This design was run with modified .lib files in place of the original ASAP7 PDK's. Gate delays, capacitances and power were changed (see the excerpt below), so these are not the results of the original ASAP7. The PDK's .lef, .gds and wire RC files are unchanged.

## src/rtl/hyperbus_w_serializer.sv

```systemverilog
// AXI W-channel to HyperBus PHY write-data serializer: buffers W beats, then splits or packs them into PHY words.
// Optional burst-length checking is compiled in when HYPERBUS_WSER_LEN_CHECK_EN is defined.
module hyperbus_w_serializer #(
  parameter int AxiDataWidth = 64,
  parameter int NumPhys      = 2,
  parameter int LenWidth     = 8,
  parameter int BufDepth     = 2,
  parameter int AddrWidth    = $clog2(AxiDataWidth/8)
) (
  input  logic                      clk_i,
  input  logic                      rst_ni,
  input  logic                      cmd_valid_i,
  output logic                      cmd_ready_o,
  input  logic [AddrWidth-1:0]      cmd_addr_i,
  input  logic [2:0]                cmd_size_i,
  input  logic [LenWidth-1:0]       cmd_len_i,
  input  logic                      cmd_fixed_i,
  input  logic                      w_valid_i,
  output logic                      w_ready_o,
  input  logic [AxiDataWidth-1:0]   w_data_i,
  input  logic [AxiDataWidth/8-1:0] w_strb_i,
  input  logic                      w_last_i,
  output logic                      phy_valid_o,
  input  logic                      phy_ready_i,
  output logic [16*NumPhys-1:0]     phy_data_o,
  output logic [2*NumPhys-1:0]      phy_strb_o,
  output logic                      phy_last_o,
  output logic                      busy_o,
  output logic                      err_o
);
  localparam int NumBytes = AxiDataWidth/8;
  localparam int PhyBytes = 2*NumPhys;
  localparam int PhyWidth = 8*PhyBytes;
  localparam int PbLog    = $clog2(PhyBytes);
  localparam int PtrWidth = (BufDepth > 1) ? $clog2(BufDepth) : 1;
  localparam int CntWidth = $clog2(BufDepth+1);
  localparam logic [AddrWidth-1:0] WordTop = AddrWidth'(PhyBytes-1);

  function automatic logic [PhyBytes-1:0] word_lanes(input logic [AddrWidth-1:0] word,
                                                     input logic [AddrWidth-1:0] lo,
                                                     input logic [AddrWidth-1:0] hi);
    logic [AddrWidth-1:0] lane;
    for (int l = 0; l < PhyBytes; l++) begin
      lane = AddrWidth'(int'(word) * PhyBytes + l);
      word_lanes[l] = (lane >= lo) && (lane <= hi);
    end
  endfunction

  function automatic logic [PhyWidth-1:0] keep_bytes(input logic [PhyWidth-1:0] data,
                                                     input logic [PhyBytes-1:0] lanes);
    for (int l = 0; l < PhyBytes; l++) begin
      keep_bytes[8*l +: 8] = lanes[l] ? data[8*l +: 8] : 8'h00;
    end
  endfunction

  function automatic logic [PtrWidth-1:0] next_ptr(input logic [PtrWidth-1:0] ptr);
    next_ptr = (ptr == PtrWidth'(BufDepth-1)) ? PtrWidth'(0) : ptr + PtrWidth'(1);
  endfunction

  logic                    active_r, cmd_ready_r, fixed_r;
  logic [AddrWidth-1:0]    addr_r;
  logic [2:0]              size_r;
  logic [AxiDataWidth-1:0] buf_data_r [BufDepth];
  logic [NumBytes-1:0]     buf_strb_r [BufDepth];
  logic [AddrWidth-1:0]    buf_lo_r   [BufDepth];
  logic [AddrWidth-1:0]    buf_hi_r   [BufDepth];
  logic [BufDepth-1:0]     buf_last_r, buf_narrow_r, buf_fixed_r;
  logic [PtrWidth-1:0]     wr_ptr_r, rd_ptr_r;
  logic [CntWidth-1:0]     count_r;
  logic                    started_r, stage_vld_r;
  logic [AddrWidth-1:0]    cur_w_r;
  logic [PhyWidth-1:0]     stage_data_r;
  logic [PhyBytes-1:0]     stage_strb_r;

  logic                    cmd_fire_s, w_fire_s, pop_s, stage_load_s, beat_last_s, narrow_s;
  logic [AddrWidth:0]      bytes_s;
  logic [AddrWidth-1:0]    align_s, hi_s, next_addr_s;
  logic [NumBytes-1:0]     lane_mask_s;
  logic [AxiDataWidth-1:0] head_data_s;
  logic [NumBytes-1:0]     head_strb_s;
  logic [AddrWidth-1:0]    head_lo_s, head_hi_s, head_lo_w_s, head_hi_w_s, cur_w_s;
  logic [PhyWidth-1:0]     word_data_s, masked_data_s, merged_data_s;
  logic [PhyBytes-1:0]     word_strb_s, word_lane_s, merged_strb_s;
  logic                    phy_valid_s, phy_last_s;
  logic [PhyWidth-1:0]     phy_data_s;
  logic [PhyBytes-1:0]     phy_strb_s;

`ifdef HYPERBUS_WSER_LEN_CHECK_EN
  logic [LenWidth-1:0]     len_r, beat_cnt_r;
  logic                    err_r, len_err_s;
`else
  logic                    unused_len_s;
  assign unused_len_s = ^cmd_len_i;
`endif

  assign cmd_fire_s = cmd_valid_i & cmd_ready_r;
  assign w_ready_o  = active_r & ((count_r != CntWidth'(BufDepth)) | pop_s);
  assign w_fire_s   = w_valid_i & w_ready_o;

  // Per-beat lane window, next address and effective last flag.
  always_comb begin
    bytes_s     = (AddrWidth+1)'(1) << size_r;
    align_s     = addr_r & ~(bytes_s[AddrWidth-1:0] - AddrWidth'(1));
    hi_s        = AddrWidth'({1'b0, align_s} + bytes_s - (AddrWidth+1)'(1));
    next_addr_s = AddrWidth'({1'b0, align_s} + bytes_s);
    narrow_s    = bytes_s < (AddrWidth+1)'(PhyBytes);
    lane_mask_s = '0;
    for (int i = 0; i < NumBytes; i++) begin
      lane_mask_s[i] = (AddrWidth'(i) >= addr_r) && (AddrWidth'(i) <= hi_s);
    end
`ifdef HYPERBUS_WSER_LEN_CHECK_EN
    beat_last_s = w_last_i | (beat_cnt_r == len_r);
    len_err_s   = w_last_i ^ (beat_cnt_r == len_r);
`else
    beat_last_s = w_last_i;
`endif
  end

  // Command tracking: latch the burst and advance the lane pointer per accepted beat.
  always_ff @(posedge clk_i or negedge rst_ni) begin
    if (!rst_ni) begin
      active_r    <= 1'b0;
      cmd_ready_r <= 1'b0;
      addr_r      <= '0;
      size_r      <= 3'd0;
      fixed_r     <= 1'b0;
`ifdef HYPERBUS_WSER_LEN_CHECK_EN
      len_r       <= '0;
      beat_cnt_r  <= '0;
      err_r       <= 1'b0;
`endif
    end else if (cmd_fire_s) begin
      active_r    <= 1'b1;
      cmd_ready_r <= 1'b0;
      addr_r      <= cmd_addr_i;
      size_r      <= cmd_size_i;
      fixed_r     <= cmd_fixed_i;
`ifdef HYPERBUS_WSER_LEN_CHECK_EN
      len_r       <= cmd_len_i;
      beat_cnt_r  <= '0;
      err_r       <= 1'b0;
`endif
    end else if (w_fire_s) begin
      addr_r      <= fixed_r ? addr_r : next_addr_s;
      active_r    <= ~beat_last_s;
      cmd_ready_r <= beat_last_s;
`ifdef HYPERBUS_WSER_LEN_CHECK_EN
      beat_cnt_r  <= beat_cnt_r + LenWidth'(1);
      err_r       <= err_r | len_err_s;
`endif
    end else begin
      cmd_ready_r <= ~active_r;
    end
  end

  // Beat buffer: circular FIFO, push and pop may coincide even when full.
  always_ff @(posedge clk_i or negedge rst_ni) begin
    if (!rst_ni) begin
      for (int i = 0; i < BufDepth; i++) begin
        buf_data_r[i] <= '0;
        buf_strb_r[i] <= '0;
        buf_lo_r[i]   <= '0;
        buf_hi_r[i]   <= '0;
      end
      buf_last_r   <= '0;
      buf_narrow_r <= '0;
      buf_fixed_r  <= '0;
      wr_ptr_r     <= '0;
      rd_ptr_r     <= '0;
      count_r      <= '0;
    end else begin
      if (w_fire_s) begin
        buf_data_r[wr_ptr_r]   <= w_data_i;
        buf_strb_r[wr_ptr_r]   <= w_strb_i & lane_mask_s;
        buf_lo_r[wr_ptr_r]     <= addr_r;
        buf_hi_r[wr_ptr_r]     <= hi_s;
        buf_last_r[wr_ptr_r]   <= beat_last_s;
        buf_narrow_r[wr_ptr_r] <= narrow_s;
        buf_fixed_r[wr_ptr_r]  <= fixed_r;
        wr_ptr_r               <= next_ptr(wr_ptr_r);
      end
      if (pop_s) begin
        rd_ptr_r <= next_ptr(rd_ptr_r);
      end
      case ({w_fire_s, pop_s})
        2'b10:   count_r <= count_r + CntWidth'(1);
        2'b01:   count_r <= count_r - CntWidth'(1);
        default: count_r <= count_r;
      endcase
    end
  end

  // Output word selection: split wide beats, merge narrow INCR beats through staging.
  always_comb begin
    head_data_s   = buf_data_r[rd_ptr_r];
    head_strb_s   = buf_strb_r[rd_ptr_r];
    head_lo_s     = buf_lo_r[rd_ptr_r];
    head_hi_s     = buf_hi_r[rd_ptr_r];
    head_lo_w_s   = head_lo_s >> PbLog;
    head_hi_w_s   = head_hi_s >> PbLog;
    cur_w_s       = started_r ? cur_w_r : head_lo_w_s;
    word_data_s   = PhyWidth'(head_data_s >> (cur_w_s * PhyWidth));
    word_strb_s   = PhyBytes'(head_strb_s >> (cur_w_s * PhyBytes));
    word_lane_s   = word_lanes(cur_w_s, head_lo_s, head_hi_s);
    masked_data_s = keep_bytes(word_data_s, word_lane_s);
    merged_data_s = stage_data_r | masked_data_s;
    merged_strb_s = stage_strb_r | (word_strb_s & word_lane_s);
    phy_valid_s   = 1'b0;
    phy_data_s    = '0;
    phy_strb_s    = '0;
    phy_last_s    = 1'b0;
    pop_s         = 1'b0;
    stage_load_s  = 1'b0;
    if (count_r != CntWidth'(0)) begin
      if (!buf_narrow_r[rd_ptr_r]) begin
        phy_valid_s = 1'b1;
        phy_data_s  = word_data_s;
        phy_strb_s  = word_strb_s;
        phy_last_s  = buf_last_r[rd_ptr_r] & (cur_w_s == head_hi_w_s);
        pop_s       = phy_ready_i & (cur_w_s == head_hi_w_s);
      end else if (buf_fixed_r[rd_ptr_r]) begin
        phy_valid_s = 1'b1;
        phy_data_s  = masked_data_s;
        phy_strb_s  = word_strb_s & word_lane_s;
        phy_last_s  = buf_last_r[rd_ptr_r];
        pop_s       = phy_ready_i;
      end else if (((head_hi_s & WordTop) == WordTop) || buf_last_r[rd_ptr_r]) begin
        phy_valid_s = 1'b1;
        phy_data_s  = merged_data_s;
        phy_strb_s  = merged_strb_s;
        phy_last_s  = buf_last_r[rd_ptr_r];
        pop_s       = phy_ready_i;
      end else begin
        pop_s        = 1'b1;
        stage_load_s = 1'b1;
      end
    end else begin
      pop_s = 1'b0;
    end
  end

  // Word cursor within the head beat and the narrow-beat staging word.
  always_ff @(posedge clk_i or negedge rst_ni) begin
    if (!rst_ni) begin
      started_r    <= 1'b0;
      cur_w_r      <= '0;
      stage_vld_r  <= 1'b0;
      stage_data_r <= '0;
      stage_strb_r <= '0;
    end else begin
      if (pop_s) begin
        started_r <= 1'b0;
        cur_w_r   <= '0;
      end else if (phy_valid_s && phy_ready_i) begin
        started_r <= 1'b1;
        cur_w_r   <= cur_w_s + AddrWidth'(1);
      end
      if (stage_load_s) begin
        stage_vld_r  <= 1'b1;
        stage_data_r <= merged_data_s;
        stage_strb_r <= merged_strb_s;
      end else if (pop_s) begin
        stage_vld_r  <= 1'b0;
        stage_data_r <= '0;
        stage_strb_r <= '0;
      end
    end
  end

  assign cmd_ready_o = cmd_ready_r;
  assign phy_valid_o = phy_valid_s;
  assign phy_data_o  = phy_data_s;
  assign phy_strb_o  = phy_strb_s;
  assign phy_last_o  = phy_last_s;
  assign busy_o      = active_r | (count_r != CntWidth'(0)) | stage_vld_r;
`ifdef HYPERBUS_WSER_LEN_CHECK_EN
  assign err_o = err_r;
`else
  assign err_o = 1'b0;
`endif

endmodule
```

## config.mk

```make
export PLATFORM = asap7
export DESIGN_NAME = hyperbus_w_serializer
export DESIGN_NICKNAME = d
export VERILOG_FILES = /design/src/rtl/hyperbus_w_serializer.sv
export SDC_FILE = /design/constraint.sdc
export NUM_CORES = 1
export LEC_CHECK = 0
export BUFFER_PORTS_ARGS = -buffer_cell BUFx4_ASAP7_75t_R
export CAP_MARGIN = 20
export CORE_ASPECT_RATIO = 1.4
export CORE_MARGIN = 1
export CORE_UTILIZATION = 35
export CORNER = WC
export DETAILED_ROUTE_END_ITERATION = 6
export PLACE_DENSITY_LB_ADDON = 0.3
export SLEW_MARGIN = 20
export SYNTH_ARGS = -nofsm -noshare
export SYNTH_HDL_FRONTEND = slang
export SYNTH_SLANG_ARGS = --single-unit
export WC_NLDM_LIB_FILES = /design/modified/asap7sc7p5t_AO_RVT_SS_nldm_211120.lib /design/modified/asap7sc7p5t_INVBUF_RVT_SS_nldm_220122.lib /design/modified/asap7sc7p5t_OA_RVT_SS_nldm_211120.lib /design/modified/asap7sc7p5t_SIMPLE_RVT_SS_nldm_211120.lib /design/modified/asap7sc7p5t_SEQ_RVT_SS_nldm_220123.lib
```

## constraint.sdc

```tcl
# times in ps, capacitances in fF
create_clock -name clk_i -period 400 [get_ports clk_i]
set_clock_uncertainty 10 [all_clocks]
set_input_delay 60 -clock clk_i [delete_from_list [all_inputs] [get_ports clk_i]]
set_output_delay 60 -clock clk_i [all_outputs]
set_load 2 [all_outputs]
```

## asap7_excerpts/config.mk

```make
# Excerpt of asap7/config.mk
# A value set with ?= is a default, which the design's own settings replace.
export DONT_USE_CELLS          = *x1p*_ASAP7* *xp*_ASAP7*
export DONT_USE_CELLS          += SDF* ICG*
export IO_PLACER_H             ?= M4
export IO_PLACER_V             ?= M5
export MIN_ROUTING_LAYER       ?= M2
export MIN_CLK_ROUTING_LAYER   ?= M4
export MAX_ROUTING_LAYER       ?= M7
```

## asap7_excerpts/tech.lef

```lef
# Excerpt of asap7/lef/asap7_tech_1x_201209.lef
LAYER M1
  TYPE ROUTING ;
  DIRECTION VERTICAL ;
  PITCH 0.036 ;
  WIDTH 0.018 ;
END M1
LAYER M2
  TYPE ROUTING ;
  DIRECTION HORIZONTAL ;
  WIDTH 0.018 ;
  PITCH 0.045 0.036 ;
END M2
LAYER M3
  TYPE ROUTING ;
  DIRECTION VERTICAL ;
  PITCH 0.036 ;
  WIDTH 0.018 ;
END M3
LAYER M4
  TYPE ROUTING ;
  DIRECTION HORIZONTAL ;
  PITCH 0.048 ;
  WIDTH 0.024 ;
END M4
LAYER M5
  TYPE ROUTING ;
  DIRECTION VERTICAL ;
  PITCH 0.048 ;
  WIDTH 0.024 ;
END M5
LAYER M6
  TYPE ROUTING ;
  DIRECTION HORIZONTAL ;
  PITCH 0.064 ;
  WIDTH 0.032 ;
END M6
LAYER M7
  TYPE ROUTING ;
  DIRECTION VERTICAL ;
  PITCH 0.064 ;
  WIDTH 0.032 ;
  TYPE ROUTING ;
  DIRECTION VERTICAL ;
END M7
# Excerpt of asap7/lef/asap7sc7p5t_28_R_1x_220121a.lef
SITE asap7sc7p5t
  CLASS CORE ;
  SIZE 0.054 BY 0.270 ;
END asap7sc7p5t
```

## asap7_excerpts/setRC.tcl

```tcl
# Excerpt of asap7/setRC.tcl
# kohm/um and fF/um, for estimates until the routed wires are extracted.
set_layer_rc -layer M2 -resistance 4.62311E-02 -capacitance 1.84542E-01
set_layer_rc -layer M3 -resistance 3.63251E-02 -capacitance 1.53955E-01
set_layer_rc -layer M4 -resistance 2.03083E-02 -capacitance 1.89434E-01
set_layer_rc -layer M5 -resistance 1.93005E-02 -capacitance 1.71593E-01
set_layer_rc -layer M6 -resistance 1.18619E-02 -capacitance 1.76146E-01
set_layer_rc -layer M7 -resistance 1.25311E-02 -capacitance 1.47030E-01
set_wire_rc -signal -resistance 3.23151E-02 -capacitance 1.73323E-01
set_wire_rc -clock -resistance 5.13971E-02 -capacitance 1.44549E-01
```

## asap7_excerpts/modified/cells.lib

```liberty
/* Modified .lib (not the original ASAP7 values) */
/* Excerpt of the modified library that the flow read. It holds, for a selection of cell families,
   the type with the most instances after synthesis (run 1). Some cells of the worst setup path
   after synthesis (run 1) are included. Some of that path's arcs have their delay table, with only
   the index points near the path's slews and loads. Further tables are examples, with their first
   few index points only. Units and nominal conditions, the same in each file, are given once. Other
   cells, attributes and tables are omitted. */
/* /design/modified/asap7sc7p5t_AO_RVT_SS_nldm_211120.lib (modified) */
library (asap7sc7p5t_AO_RVT_SS_nldm_211120) {
  delay_model : table_lookup;
  capacitive_load_unit (1,ff);
  leakage_power_unit : "1pW";
  time_unit : "1ps";
  voltage_unit : "1V";
  nom_voltage : 0.63;
  lu_table_template (delay_template_7x7_x1) {
    variable_1 : input_net_transition;
    variable_2 : total_output_net_capacitance;
  }
  cell (AO21x1_ASAP7_75t_R) {
    area : 0.08748;
    leakage_power () {
      value : 1659.39;
    }
    pin (Y) {
      direction : output;
      function : "(A1 * A2) + (B)";
      max_capacitance : 46.08;
    }
    pin (A1) {
      direction : input;
      capacitance : 0.355009;
    }
    pin (A2) {
      direction : input;
      capacitance : 0.364494;
    }
    pin (B) {
      direction : input;
      capacitance : 0.365107;
    }
  }
  cell (AOI211x1_ASAP7_75t_R) {
    area : 0.17496;
    pin (Y) {
      direction : output;
      function : "(!A1 * !B * !C) + (!A2 * !B * !C)";
      max_capacitance : 46.08;
      timing () {
        related_pin : "A2";
        timing_sense : negative_unate;
        timing_type : combinational;
        cell_fall (delay_template_7x7_x1) {
          index_1 ("40, 80");
          index_2 ("0.72, 1.44, 2.88");
          values ( \
            "24.5326, 29.568, 39.2915", \
            "32.8592, 39.219, 50.0486" \
          );
        }
      }
    }
    pin (A1) {
      direction : input;
      capacitance : 0.524904;
    }
    pin (A2) {
      direction : input;
      capacitance : 0.581575;
    }
    pin (B) {
      direction : input;
      capacitance : 0.56588;
    }
    pin (C) {
      direction : input;
      capacitance : 0.624042;
    }
  }
}
/* /design/modified/asap7sc7p5t_INVBUF_RVT_SS_nldm_220122.lib (modified) */
library (asap7sc7p5t_INVBUF_RVT_SS_nldm_211120) {
  lu_table_template (delay_template_7x7_x1) {
    variable_1 : input_net_transition;
    variable_2 : total_output_net_capacitance;
  }
  power_lut_template (power_template_7x7_x1) {
    variable_1 : input_transition_time;
    variable_2 : total_output_net_capacitance;
  }
  cell (BUFx2_ASAP7_75t_R) {
    area : 0.0729;
    leakage_power () {
      value : 1301.27;
    }
    pin (Y) {
      direction : output;
      function : "A";
      max_capacitance : 92.16;
      timing () {
        related_pin : "A";
        timing_sense : positive_unate;
        timing_type : combinational;
        cell_rise (delay_template_7x7_x1) {
          index_1 ("20, 40");
          index_2 ("1.44, 2.88, 5.76, 11.52");
          values ( \
            "28.4021, 33.4119, 42.5979, 60.3535", \
            "34.8669, 39.8961, 49.0907, 66.7666" \
          );
        }
      }
      internal_power () {
        related_pin : "A";
        rise_power (power_template_7x7_x1) {
          index_1 ("5, 10");
          index_2 ("1.44, 2.88, 5.76");
          values ( \
            "0.146519, 0.153193, 0.158416", \
            "0.144494, 0.150944, 0.156222" \
          );
        }
      }
    }
    pin (A) {
      direction : input;
      capacitance : 0.39507;
    }
  }
  cell (BUFx6f_ASAP7_75t_R) {
    area : 0.1458;
    pin (Y) {
      direction : output;
      function : "A";
      max_capacitance : 184.32;
      timing () {
        related_pin : "A";
        timing_sense : positive_unate;
        timing_type : combinational;
        cell_fall (delay_template_7x7_x1) {
          index_1 ("10, 20, 40, 80");
          index_2 ("2.88, 5.76");
          values ( \
            "24.0588, 27.2109", \
            "27.3678, 30.5829", \
            "33.9044, 37.1414", \
            "43.5297, 47.0101" \
          );
        }
      }
    }
    pin (A) {
      direction : input;
      capacitance : 0.873007;
    }
  }
  cell (INVx1_ASAP7_75t_R) {
    area : 0.04374;
    leakage_power () {
      value : 565.726;
    }
    pin (Y) {
      direction : output;
      function : "!A";
      max_capacitance : 46.08;
      timing () {
        related_pin : "A";
        timing_sense : negative_unate;
        timing_type : combinational;
        cell_rise (delay_template_7x7_x1) {
          index_1 ("5, 10");
          index_2 ("0.72, 1.44, 2.88");
          values ( \
            "7.15394, 10.5288, 17.1927", \
            "8.42796, 11.8261, 18.4976" \
          );
        }
      }
    }
    pin (A) {
      direction : input;
      capacitance : 0.399349;
    }
  }
}
/* /design/modified/asap7sc7p5t_OA_RVT_SS_nldm_211120.lib (modified) */
library (asap7sc7p5t_OA_RVT_SS_nldm_211120) {
  lu_table_template (delay_template_7x7_x1) {
    variable_1 : input_net_transition;
    variable_2 : total_output_net_capacitance;
  }
  power_lut_template (power_template_7x7_x1) {
    variable_1 : input_transition_time;
    variable_2 : total_output_net_capacitance;
  }
  cell (OA211x2_ASAP7_75t_R) {
    area : 0.11664;
    pin (Y) {
      direction : output;
      function : "(A1 * B * C) + (A2 * B * C)";
      max_capacitance : 92.16;
      timing () {
        related_pin : "A1";
        timing_sense : positive_unate;
        timing_type : combinational;
        cell_fall (delay_template_7x7_x1) {
          index_1 ("10, 20");
          index_2 ("1.44, 2.88");
          values ( \
            "30.9782, 34.7629", \
            "32.3802, 36.1607" \
          );
        }
      }
    }
    pin (A1) {
      direction : input;
      capacitance : 0.348439;
    }
    pin (A2) {
      direction : input;
      capacitance : 0.37068;
    }
    pin (B) {
      direction : input;
      capacitance : 0.281005;
    }
    pin (C) {
      direction : input;
      capacitance : 0.28887;
    }
  }
  cell (OA21x2_ASAP7_75t_R) {
    area : 0.10206;
    leakage_power () {
      value : 1497.41;
    }
    pin (Y) {
      direction : output;
      function : "(A1 * B) + (A2 * B)";
      max_capacitance : 92.16;
      internal_power () {
        related_pin : "B";
        when : "(!A1 * A2)";
        rise_power (power_template_7x7_x1) {
          index_1 ("5, 10, 20");
          index_2 ("1.44, 2.88");
          values ( \
            "0.133524, 0.13939", \
            "0.131656, 0.137315", \
            "0.128501, 0.133625" \
          );
        }
      }
    }
    pin (A1) {
      direction : input;
      capacitance : 0.395014;
    }
    pin (A2) {
      direction : input;
      capacitance : 0.418051;
    }
    pin (B) {
      direction : input;
      capacitance : 0.409338;
    }
  }
}
/* /design/modified/asap7sc7p5t_SIMPLE_RVT_SS_nldm_211120.lib (modified) */
library (asap7sc7p5t_SIMPLE_RVT_SS_nldm_211120) {
  lu_table_template (delay_template_7x7_x1) {
    variable_1 : input_net_transition;
    variable_2 : total_output_net_capacitance;
  }
  cell (AND2x2_ASAP7_75t_R) {
    area : 0.08748;
    leakage_power () {
      value : 2348.8;
    }
    pin (Y) {
      direction : output;
      function : "(A * B)";
      max_capacitance : 92.16;
      timing () {
        related_pin : "B";
        timing_sense : positive_unate;
        timing_type : combinational;
        cell_fall (delay_template_7x7_x1) {
          index_1 ("10, 20");
          index_2 ("1.44, 2.88");
          values ( \
            "20.4907, 23.6889", \
            "22.9218, 26.1184" \
          );
        }
      }
    }
    pin (A) {
      direction : input;
      capacitance : 0.469871;
    }
    pin (B) {
      direction : input;
      capacitance : 0.514907;
    }
  }
  cell (NAND2x1_ASAP7_75t_R) {
    area : 0.08748;
    leakage_power () {
      value : 1091.29;
    }
    pin (Y) {
      direction : output;
      function : "(!A) + (!B)";
      max_capacitance : 46.08;
      timing () {
        related_pin : "A";
        timing_sense : negative_unate;
        timing_type : combinational;
        cell_rise (delay_template_7x7_x1) {
          index_1 ("5, 10, 20");
          index_2 ("0.72, 1.44, 2.88");
          values ( \
            "9.51061, 12.5263, 18.4306", \
            "10.5553, 13.5968, 19.5257", \
            "12.803, 15.8261, 21.7551" \
          );
        }
      }
    }
    pin (A) {
      direction : input;
      capacitance : 0.952646;
    }
    pin (B) {
      direction : input;
      capacitance : 0.952177;
    }
  }
  cell (NOR2x1_ASAP7_75t_R) {
    area : 0.08748;
    leakage_power () {
      value : 770.942;
    }
    pin (Y) {
      direction : output;
      function : "(!A * !B)";
      max_capacitance : 46.08;
      timing () {
        related_pin : "B";
        timing_sense : negative_unate;
        timing_type : combinational;
        cell_rise (delay_template_7x7_x1) {
          index_1 ("5, 10, 20");
          index_2 ("0.72, 1.44");
          values ( \
            "10.97, 15.2408", \
            "12.146, 16.436", \
            "14.8624, 19.1224" \
          );
        }
      }
    }
    pin (A) {
      direction : input;
      capacitance : 0.883793;
    }
    pin (B) {
      direction : input;
      capacitance : 0.898315;
    }
  }
  cell (OR3x1_ASAP7_75t_R) {
    area : 0.08748;
    leakage_power () {
      value : 829.201;
    }
    pin (Y) {
      direction : output;
      function : "(A) + (B) + (C)";
      max_capacitance : 46.08;
      timing () {
        related_pin : "A";
        timing_sense : positive_unate;
        timing_type : combinational;
        cell_rise (delay_template_7x7_x1) {
          index_1 ("5, 10");
          index_2 ("0.72, 1.44, 2.88");
          values ( \
            "10.2029, 12.7877, 17.7406", \
            "11.1279, 13.7254, 18.7016" \
          );
        }
      }
    }
    pin (A) {
      direction : input;
      capacitance : 0.516228;
    }
    pin (B) {
      direction : input;
      capacitance : 0.480249;
    }
    pin (C) {
      direction : input;
      capacitance : 0.480739;
    }
  }
  cell (TIEHIx1_ASAP7_75t_R) {
    area : 0.04374;
    leakage_power () {
      value : 1.03824;
    }
    pin (H) {
      direction : output;
      function : "1";
    }
  }
  cell (XNOR2x2_ASAP7_75t_R) {
    area : 0.16038;
    leakage_power () {
      value : 2919.16;
    }
    pin (Y) {
      direction : output;
      function : "(A * B) + (!A * !B)";
      max_capacitance : 92.16;
      timing () {
        related_pin : "A";
        timing_sense : positive_unate;
        timing_type : combinational;
        when : "B";
        cell_rise (delay_template_7x7_x1) {
          index_1 ("5, 10, 20");
          index_2 ("1.44, 2.88, 5.76");
          values ( \
            "23.2026, 27.4847, 34.8834", \
            "24.1656, 28.4491, 35.8485", \
            "26.0634, 30.3391, 37.7408" \
          );
        }
      }
    }
    pin (A) {
      direction : input;
      capacitance : 0.775884;
    }
    pin (B) {
      direction : input;
      capacitance : 0.73856;
    }
  }
}
/* /design/modified/asap7sc7p5t_SEQ_RVT_SS_nldm_220123.lib (modified) */
library (asap7sc7p5t_SEQ_RVT_SS_nldm_220123) {
  lu_table_template (delay_template_7x7) {
    variable_1 : input_net_transition;
    variable_2 : total_output_net_capacitance;
  }
  power_lut_template (passive_power_template_7x1) {
    variable_1 : input_transition_time;
  }
  cell (DFFASRHQNx1_ASAP7_75t_R) {
    area : 0.37908;
    leakage_power () {
      value : 3003.29;
    }
    pin (QN) {
      direction : output;
      function : "IQN";
      max_capacitance : 46.08;
      timing () {
        related_pin : "CLK";
        timing_sense : non_unate;
        timing_type : rising_edge;
        cell_fall (delay_template_7x7) {
          index_1 ("5, 10");
          index_2 ("0.72, 1.44, 2.88");
          values ( \
            "65.8831, 73.5527, 85.1931", \
            "67.3855, 75.0723, 86.715" \
          );
        }
      }
    }
    pin (CLK) {
      direction : input;
      capacitance : 0.442662;
      internal_power () {
        when : "(!D * !RESETN * !SETN * !QN)";
        rise_power (passive_power_template_7x1) {
          index_1 ("5, 10, 20");
          values ( \
            "0.278071, 0.276012, 0.27275" \
          );
        }
      }
    }
    pin (D) {
      direction : input;
      capacitance : 0.538367;
    }
    pin (RESETN) {
      direction : input;
      capacitance : 0.718106;
    }
    pin (SETN) {
      direction : input;
      capacitance : 1.04694;
    }
    ff (IQN,IQNN) {
      clear : "!SETN";
      clocked_on : "CLK";
      next_state : "!D";
      preset : "!RESETN";
    }
  }
}
```

The following results are with the modified .lib, not the original.
Use of the excerpt's cells after synthesis (run 1):

Cells by type
* BUFx2: number 227, area of all instances 16.548 um^2
* DFFASRHQNx1: number 216, area of all instances 81.881 um^2
* OA21x2: number 164, area of all instances 16.738 um^2
* AO21x1: number 132, area of all instances 11.547 um^2
* INVx1: number 128, area of all instances 5.599 um^2
* OR3x1: number 87, area of all instances 7.611 um^2
* NOR2x1: number 44, area of all instances 3.849 um^2
* AND2x2: number 40, area of all instances 3.499 um^2
* NAND2x1: number 32, area of all instances 2.799 um^2
* OA211x2: number 13, area of all instances 1.516 um^2
* AOI211x1: number 10, area of all instances 1.750 um^2
* BUFx6f: number 10, area of all instances 1.458 um^2
* XNOR2x2: number 5, area of all instances 0.802 um^2
* TIEHIx1: number 1, area of all instances 0.044 um^2
* types not in the excerpt (26): number 307, area of all instances 36.654 um^2
* all cells: number 1416, area of all instances 192.296 um^2

Worst setup path after synthesis (run 1), arc by arc:

No wires, ideal clock.

* path kind: reg-to-output
* launch clock arrival: 0.0 ps

Arcs
* DFFASRHQNx1: arc CLK to QN, edges rise to fall, input transition 0.0 ps, load capacitance 0.87 fF, cell delay 66.0 ps, output arrival 66.0 ps
* BUFx6f: arc A to Y, edges fall to fall, input transition 30.4 ps, load capacitance 5.73 fF, cell delay 34.0 ps, output arrival 100.0 ps
* BUFx6f: arc A to Y, edges fall to fall, input transition 16.4 ps, load capacitance 4.90 fF, cell delay 28.4 ps, output arrival 128.4 ps
* OA211x2: arc A1 to Y, edges fall to fall, input transition 14.8 ps, load capacitance 2.44 fF, cell delay 34.3 ps, output arrival 162.7 ps
* NOR2x1: arc B to Y, edges fall to rise, input transition 18.4 ps, load capacitance 0.79 fF, cell delay 14.8 ps, output arrival 177.5 ps
* BUFx2: arc A to Y, edges rise to rise, input transition 21.9 ps, load capacitance 3.52 fF, cell delay 36.1 ps, output arrival 213.6 ps
* BUFx3: arc A to Y, edges rise to rise, input transition 29.4 ps, load capacitance 3.94 fF, cell delay 34.7 ps, output arrival 248.3 ps
* BUFx2: arc A to Y, edges rise to rise, input transition 24.0 ps, load capacitance 5.75 fF, cell delay 43.9 ps, output arrival 292.1 ps
* AOI211x1: arc A2 to Y, edges rise to fall, input transition 43.9 ps, load capacitance 0.78 fF, cell delay 25.8 ps, output arrival 317.9 ps
* OAI21x1: arc A1 to Y, edges fall to rise, input transition 28.3 ps, load capacitance 1.19 fF, cell delay 15.5 ps, output arrival 333.5 ps
* OAI22x1: arc B2 to Y, edges rise to fall, input transition 20.0 ps, load capacitance 0.51 fF, cell delay 9.9 ps, output arrival 343.4 ps
* AND2x2: arc B to Y, edges fall to fall, input transition 16.1 ps, load capacitance 2.00 fF, cell delay 23.2 ps, output arrival 366.6 ps

* arrival: 366.6 ps
* data required time: 330.0 ps
* setup slack: -36.6 ps

The following results are with the modified .lib, not the original.
==> results of run 1 <==
state kept, by name, summed over array words and instances, names as in the netlist, 2 cells and up:
register and flops:
buf_strb_r 16, addr_r 3, cur_w_r 3, stage_data_r 32, buf_hi_r 6, buf_last_r 2
stage_strb_r 4, buf_data_r 128, buf_lo_r 6, size_r 3, buf_narrow_r 2, count_r 2
buf_fixed_r 2
worst max-delay path by stage:
stage	slack (ps)	start	end
4_1_cts	-163	rd_ptr_r	phy_data_o[10]
3_5_place_dp	-57	rd_ptr_r	phy_data_o[7]
6_report	-164	rd_ptr_r	phy_data_o[10]
3_3_place_gp	-55	rd_ptr_r	phy_data_o[7]
5_1_grt	-178	rd_ptr_r	phy_data_o[10]
2_1_floorplan	-11	rd_ptr_r	phy_data_o[10]
area by class of cell:
| cell class | instances | area [sq um] |
|---|---|---|
| Fill cell | 2652 | 295 |
| Multi-Input combinational cell | 778 | 82.7 |
| Sequential cell | 216 | 81.9 |
| Timing Repair Buffer | 424 | 55.9 |
| Tie cell | 217 | 9.49 |
| Clock buffer | 25 | 7.09 |
| Tap cell | 204 | 5.95 |
| Inverter | 130 | 5.74 |
| Clock inverter | 2 | 0.175 |
synth_stat cells:
cell type | instances | area share [%]
OR2x2 | 1 | 0.045
OA21x2 | 164 | 8.7
XNOR2x2 | 5 | 0.42
OAI21x1 | 17 | 1.0
DFFASRHQNx1 | 216 | 43
BUFx4f | 5 | 0.30
OAI22x1 | 20 | 1.5
BUFx12f | 3 | 0.41
INVx1 | 128 | 2.9
AO32x1 | 13 | 0.79
NOR2x1 | 44 | 2.0
AO33x2 | 1 | 0.076
BUFx2 | 227 | 8.6
TIEHIx1 | 1 | 0.023
AOI211x1 | 10 | 0.91
AO221x1 | 58 | 4.4
NAND3x1 | 1 | 0.083
AND5x1 | 1 | 0.061
OA22x2 | 3 | 0.23
BUFx6f | 10 | 0.76
INVx2 | 1 | 0.030
OA31x2 | 1 | 0.11
TIELOx1 | 1 | 0.023
AND2x2 | 40 | 1.8
INVx3 | 1 | 0.038
NOR2x2 | 3 | 0.23
OR4x1 | 1 | 0.053
BUFx5 | 1 | 0.061
BUFx3 | 46 | 2.1
AO31x2 | 2 | 0.24
XOR2x2 | 2 | 0.17
AND3x1 | 36 | 1.6
OR3x1 | 87 | 4.0
AOI21x1 | 79 | 4.8
AO21x1 | 132 | 6.0
NAND2x1 | 32 | 1.5
NAND2x2 | 1 | 0.076
AOI22x1 | 4 | 0.30
AND4x1 | 5 | 0.27
OA211x2 | 13 | 0.79
per-layer routing:
| metal | part of all wire [%] | vias up |
|---|---|---|
| M1 | - | 5206 |
| M3 | 54 | 842 |
| M6 | 0 | 0 |
| M5 | 2.3 | 0 |
| M2 | 36 | 8369 |
| M4 | 7.7 | 94 |
| M7 | 0 | - |
worst max-delay path, delay by kind of cell (launching register included):
family          cells  cell delay, ps
simple gates        3              63
buf+inv             3             105
compound gates      4             129
flops               1              83
cell families (layout without fill, tap and decap cells):
kind of cell              after synthesis  after routing  share of synthesized area, %
AOI/OAI and AO/OA                     517            519                          29.9
xor gates and xnor gates                7              7                         0.584
buffers and inverters                 422            581                          15.2
DFF                                   216            216                          42.6
other                                   2            217                        0.0455
and+or+nand+nor                       252            252                          11.7
power groups by stage:
| stage | combinational, mW | sequential [mW] | clock, mW |
|---|---|---|---|
| global route | 2.78 | 1.21 | 0.519 |
| CTS | 2.56 | 1.20 | 0.505 |
| floorplan | 1.99 | 1.17 | 0 |
| finish | 2.68 | 1.20 | 0.500 |
| detailed placement | 2.14 | 1.21 | 0 |
| global placement | 2.13 | 1.21 | 0 |
what timing repair did:
action	CTS	global route
setup buffers	29	12
resized for setup	192	68
gates cloned	31	12
endpoints found under the setup margin	246	251
hold endpoints to repair	198	21
pin swaps	89	90
hold buffers	117	21
stage by stage:
stage,setup slack [ps],utilization (%),std cells
after floorplan,-10.7,-,1631
after global placement,-55.2,38.6,1756
after detailed placement,-57.2,38.6,1756
after CTS,-163,44.5,1960
after global routing,-178,45.7,1996
final,-164,45.7,1996
==> run metrics, run 1 <==
final routed DRC violation total 0; startpoint of the most critical hold path w_data_i[40]; sw frac 32.0%; slowest library cell on the worst path DFFASRHQNx1; Cell Int Power roughly 3.0 mW; M3 routed WL 2.78 mm; YS warnings 1; number of buffers created by CTS 16; drt initial violations between 300 and 400; path type of the worst setup path reg -> out; Bufs on Longest Clock Path 3; PortBufs 125; violations in the final reports negative setup slack; reg-to-reg endpoint count_r[0]; M4 track utilization from global routing under 10%; global-route wire length before repair around 7.5 mm; DR vias/cell approximately 7.3; overall die area 648 sq um; # IOs ~140; maxcap violations 0; upper clock frequency limit 1.77 GHz; DR WL/cell about 2.6 microns; ANT nets after route 0; M3 usage in global routing approximately a fifth; net switching component of the power between 1 and 1.5 mW; M2 track utilization from global routing 20.4%; hold slack final 3.62 ps; M4 wirelength from detailed routing 396 microns; sequential share of the synthesized area 42.6%; IR drop worst, VDD ~5.7 mV; Clock Root Buffer BUFx8; Min Clock Period, post-route 564 ps; worst endpoint data arrival time 494 ps; Clk network pwr share 11.4%; Setup crit start kind register; final routed wirelength across all metal layers between 5 and 6 mm; tightest slew margin relative to the limit 52.8%; number of nets in the layout about 1900; growth of design area from synthesis to finish 29.4%; power per unit of standard cell area 17600 nW/um^2; Worst-Skew Late Latency 110 ps; delay of the slowest critical-path stage 83 ps; sink count of the clock tree 216; depth of the most critical reg-to-reg path 13; ordered list of cells on the worst path BUFx6f, NAND2x2, OA211x2, NOR2x2, BUFx6f, AO21x1, AO31x2, AND3x1, OA21x2, BUFx4; RR Startpoint rd_ptr_r; DR pass1 iterations 5; pin count of the biggest net entering global routing 56; setup_tns -18486 ps; count of final max-slew check failures 0; Overflow after GRT 0; H-tree levels 1; initial core utilization around a third; count of inserted antenna diode cells 0; most used cell, CP BUFx6f; pin slew with the least headroom to its limit 151 ps; horizontal extent of the die 21.8 microns; routability congestion estimate approximately 0.55; register-to-register path setup slack -87 ps; CP Max Fanout 9; Final Hold Vio Count 0; Comb pwr share between 60% and 70%; most frequent cells in the layout DFFASRHQNx1, TIEHIx1, OA21x2; unrepaired setup endpoints after global routing true; number of global-route vias before repair 12900; status finished, violations left; reported leakage power 2250 nW; Chip Height 29.7 microns; portion of total power attributed to sequential cells between 20% and 30%; Post-Syn Area 192 sq um; TritonCTS clock tree done; clock-pin transition on the worst setup and hold timing paths roughly 20 ps; distinct cell type count after synthesis 40; total number of vias 14500; required time reported for the critical path endpoint about 330 ps; kind of end point of the critical path output pin; fraction of layout cells with a size suffix above 1 39.8%; total half-perimeter wirelength after legalization and detailed placement 3.23 mm; setup slack after layout -164 ps; Finish-stage setup viols between 200 and 250; Cell Area, Placed 210 sq um; global routing's busiest layer M3; post-route cell area 249 sq um; synthesis-stage register bit count 216; cell count of the worst hold path 3; post-layout power around 4.4 mW; mean instance size in the synthesized netlist about 0.14 sq um; Tightest Hold Check Type in -> reg; Syn Inst Count around 1400; area of the placeable core 544 sq um; sink of the worst hold path buf_data_r[104]; final worst-path cycle share 141%; number of rows created at floorplan 102; GRT Overall Usage 9.14%; WL M2 1.84 mm
No activity file was read; power rests on OpenSTA's default activity.
==> run 2, diff against run 1 <==
BUFFER_PORTS_ARGS = -buffer_cell BUFx2_ASAP7_75t_R   (was -buffer_cell BUFx4_ASAP7_75t_R)
SLEW_MARGIN = 40   (was 20)
The following results are with the modified .lib, not the original.
==> run 2 against run 1 <==
  * The run still ends with negative setup slack unresolved
  * Combinational power decreased by 13%
  * Routed wire length fell by 2.4%
  * Clock power is 1% lower
  * Register-to-register slack gained 38 ps
  * Utilization down 2.5 points
  * Worst hold slack got worse by 0.85 ps
  * Die area did not move
  * Maximum frequency up 1.1%
  * Design area shrank 5.6%
  * Count of clock-buffer cells in the layout shrank 3
  * Global-route usage decreased by 0.18 points
  * Non-clock buffer count is 6 lower
==> run metrics, run 2 (same netlist as run 1, synthesis figures left out) <==
violations in the final reports negative setup slack; H-tree levels 1; RR Startpoint rd_ptr_r; Chip Height 29.7 microns; Final Hold Vio Count 0; largest registers buf_data_r x128, stage_data_r x32, buf_strb_r x16; Clock Root Buffer BUFx8; overall die area 648 sq um; number of rows created at floorplan 102; number of nets in the layout between 1500 and 2000; Setup crit start kind register; drt initial violations 319; launching instance or port of the critical path rd_ptr_r; pin count of the biggest net entering global routing 52; number of global-route vias before repair roughly 13000; sink count of the clock tree 216; pin slew with the least headroom to its limit roughly 150 ps; number of cells in the design after placement 1742; most frequent cells in the layout BUFx2, DFFASRHQNx1, TIEHIx1; unrepaired setup endpoints after global routing true; post-route cell area 235 sq um; horizontal extent of the die 21.8 microns; TritonCTS clock tree done; reg-to-reg endpoint buf_data_r[98]; kind of end point of the critical path output pin; number of buffers created by CTS 17; final routed DRC violation total 0; Worst-Skew Late Latency approximately 110 ps; clock-pin transition on the worst setup and hold timing paths 21 ps; non-filler cells in the finished layout 1993; fraction of layout cells with a size suffix above 1 39.0%; reported leakage power roughly 1900 nW; total number of vias 14500; CP Max Fanout 8; Min Clock Period, post-route between 500 and 600 ps; upper clock frequency limit 1.79 GHz; Overflow after GRT 0; Bufs on Longest Clock Path 3; ANT nets after route 0; global-route wire length before repair 7.43 mm; GRT Overall Usage 8.96%; path type of the worst setup path reg -> out; DR pass1 iterations 4; growth of design area from synthesis to finish 22.2%; number of filler cells placed in the layout between 2000 and 3000; maxcap violations 0; Tightest Hold Check Type in -> reg; status finished, violations left; initial core utilization 35.3%; PortBufs 125; register-to-register path setup slack -49 ps; DR WL/cell around 2.5 microns; post-layout power 4.02 mW; power per unit of standard cell area between 15000 and 20000 nW/um^2; core utilization of the finished layout 43.2%; area of the placeable core 544 sq um; routability congestion estimate 0.546; cell count of the worst hold path 6; tightest slew margin relative to the limit 54.0%; Finish-stage setup viols 245; area used by sequential logic in the layout between 80 and 90 sq um; worst endpoint data arrival time 488 ps; IR drop worst, VDD 5.74 mV; depth of the most critical reg-to-reg path 12; Cell Area, Placed 204 sq um; number of flip-flops in the largest register roughly 130; area occupied by multi-input gates 82.3 sq um; final routed wirelength across all metal layers 5.02 mm; total half-perimeter wirelength after legalization and detailed placement between 3 and 4 mm; capturing element of the worst setup path phy_data_o[7]; final worst-path cycle share 139%; count of inserted antenna diode cells 0; leading cell type in the layout, fill and taps excluded BUFx2; DR vias/cell between 7 and 8; # IOs 135; count of final max-slew check failures 0; required time reported for the critical path endpoint roughly 330 ps; register name with the most flops buf_data_r; setup slack after layout -158 ps
-- run 2: cell types whose count changed in the layout (fill, tap and decap cells not counted), moves of 10 or more --
| cell | before | now |
|---|---|---|
| BUFx12f | 69 | 15 |
| BUFx6f | 126 | 110 |
| BUFx2 | 139 | 284 |
| NOR2x2 | 17 | 7 |
| BUFx4 | 86 | 1 |
| NOR2x1 | 30 | 41 |
-- run 2: area by class of cell --
type / count / area share, %
Multi-Input combinational cell: 779 / 35.0
Sequential cell: 216 / 34.8
Timing Repair Buffer: 418 / 17.8
Tie cell: 217 / 4.04
Clock buffer: 22 / 2.77
Tap cell: 204 / 2.53
Inverter: 130 / 2.44
Clock inverter: 7 / 0.583
-- run 2: critical path, stage by stage, from the launching register on --
cell and delay, ps:
DFFASRHQNx1 82, BUFx6f 39, NAND2x2 14, OA211x2 36
NOR2x2 32, BUFx6f 37, AO221x1 37, AOI21x1 17
AO32x1 35, AND2x2 22, BUFx6f 20
-- run 2: repair_timing --
item / in CTS / in global routing
setup buffers: 4 / 10
hold buffers: 163 / 24
setup endpoints to repair: 242 / 245
pin swaps: 15 / 15
hold endpoints to repair: 204 / 24
cloned: 15 / 6
-- run 2: worst min-delay path by stage --
| stage | start | to | slack [ps] |
|---|---|---|---|
| floorplan | rst_ni | active_r | 27 |
| global placement | buf_strb_r[2] | buf_strb_r[2] | 49 |
| global route | w_data_i[43] | buf_data_r[43] | 0.2 |
| detailed placement | buf_strb_r[2] | buf_strb_r[2] | 50 |
| CTS | w_data_i[48] | buf_data_r[48] | 0.1 |
| finish | w_strb_i[4] | buf_strb_r[4] | 3 |
-- run 2: metal layers --
| metal | up-vias | wire (microns) | global-route usage (%) | part of all wire (%) |
|---|---|---|---|---|
| M3 | 889 | 2660 | 19.8 | 53 |
| M2 | 8304 | 1810 | 20.4 | 36 |
| M1 | 5199 | - | - | - |
| M5 | 0 | 108 | 1.58 | 2.2 |
| M6 | 0 | 0 | 0 | 0 |
| M7 | - | 0 | 0 | 0 |
| M4 | 104 | 447 | 1.58 | 8.9 |
-- run 2: where the power goes --
part           internal (mW)  switching, mW
sequential              1.07          0.131
combinational           1.30           1.03
clock                  0.298          0.195
-- run 2: through the flow --
| stage | setup TNS (ps) | setup WS, ps | hold slack, ps |
|---|---|---|---|
| 3_5_place_dp | -5861 | -48.8 | 50.1 |
| 3_3_place_gp | -5439 | -46.9 | 49.0 |
| 6_report | -13008 | -158 | 2.76 |
| 2_1_floorplan | -270 | -10.7 | 26.8 |
| 4_1_cts | -10899 | -156 | 0.101 |
| 5_1_grt | -15234 | -170 | 0.224 |
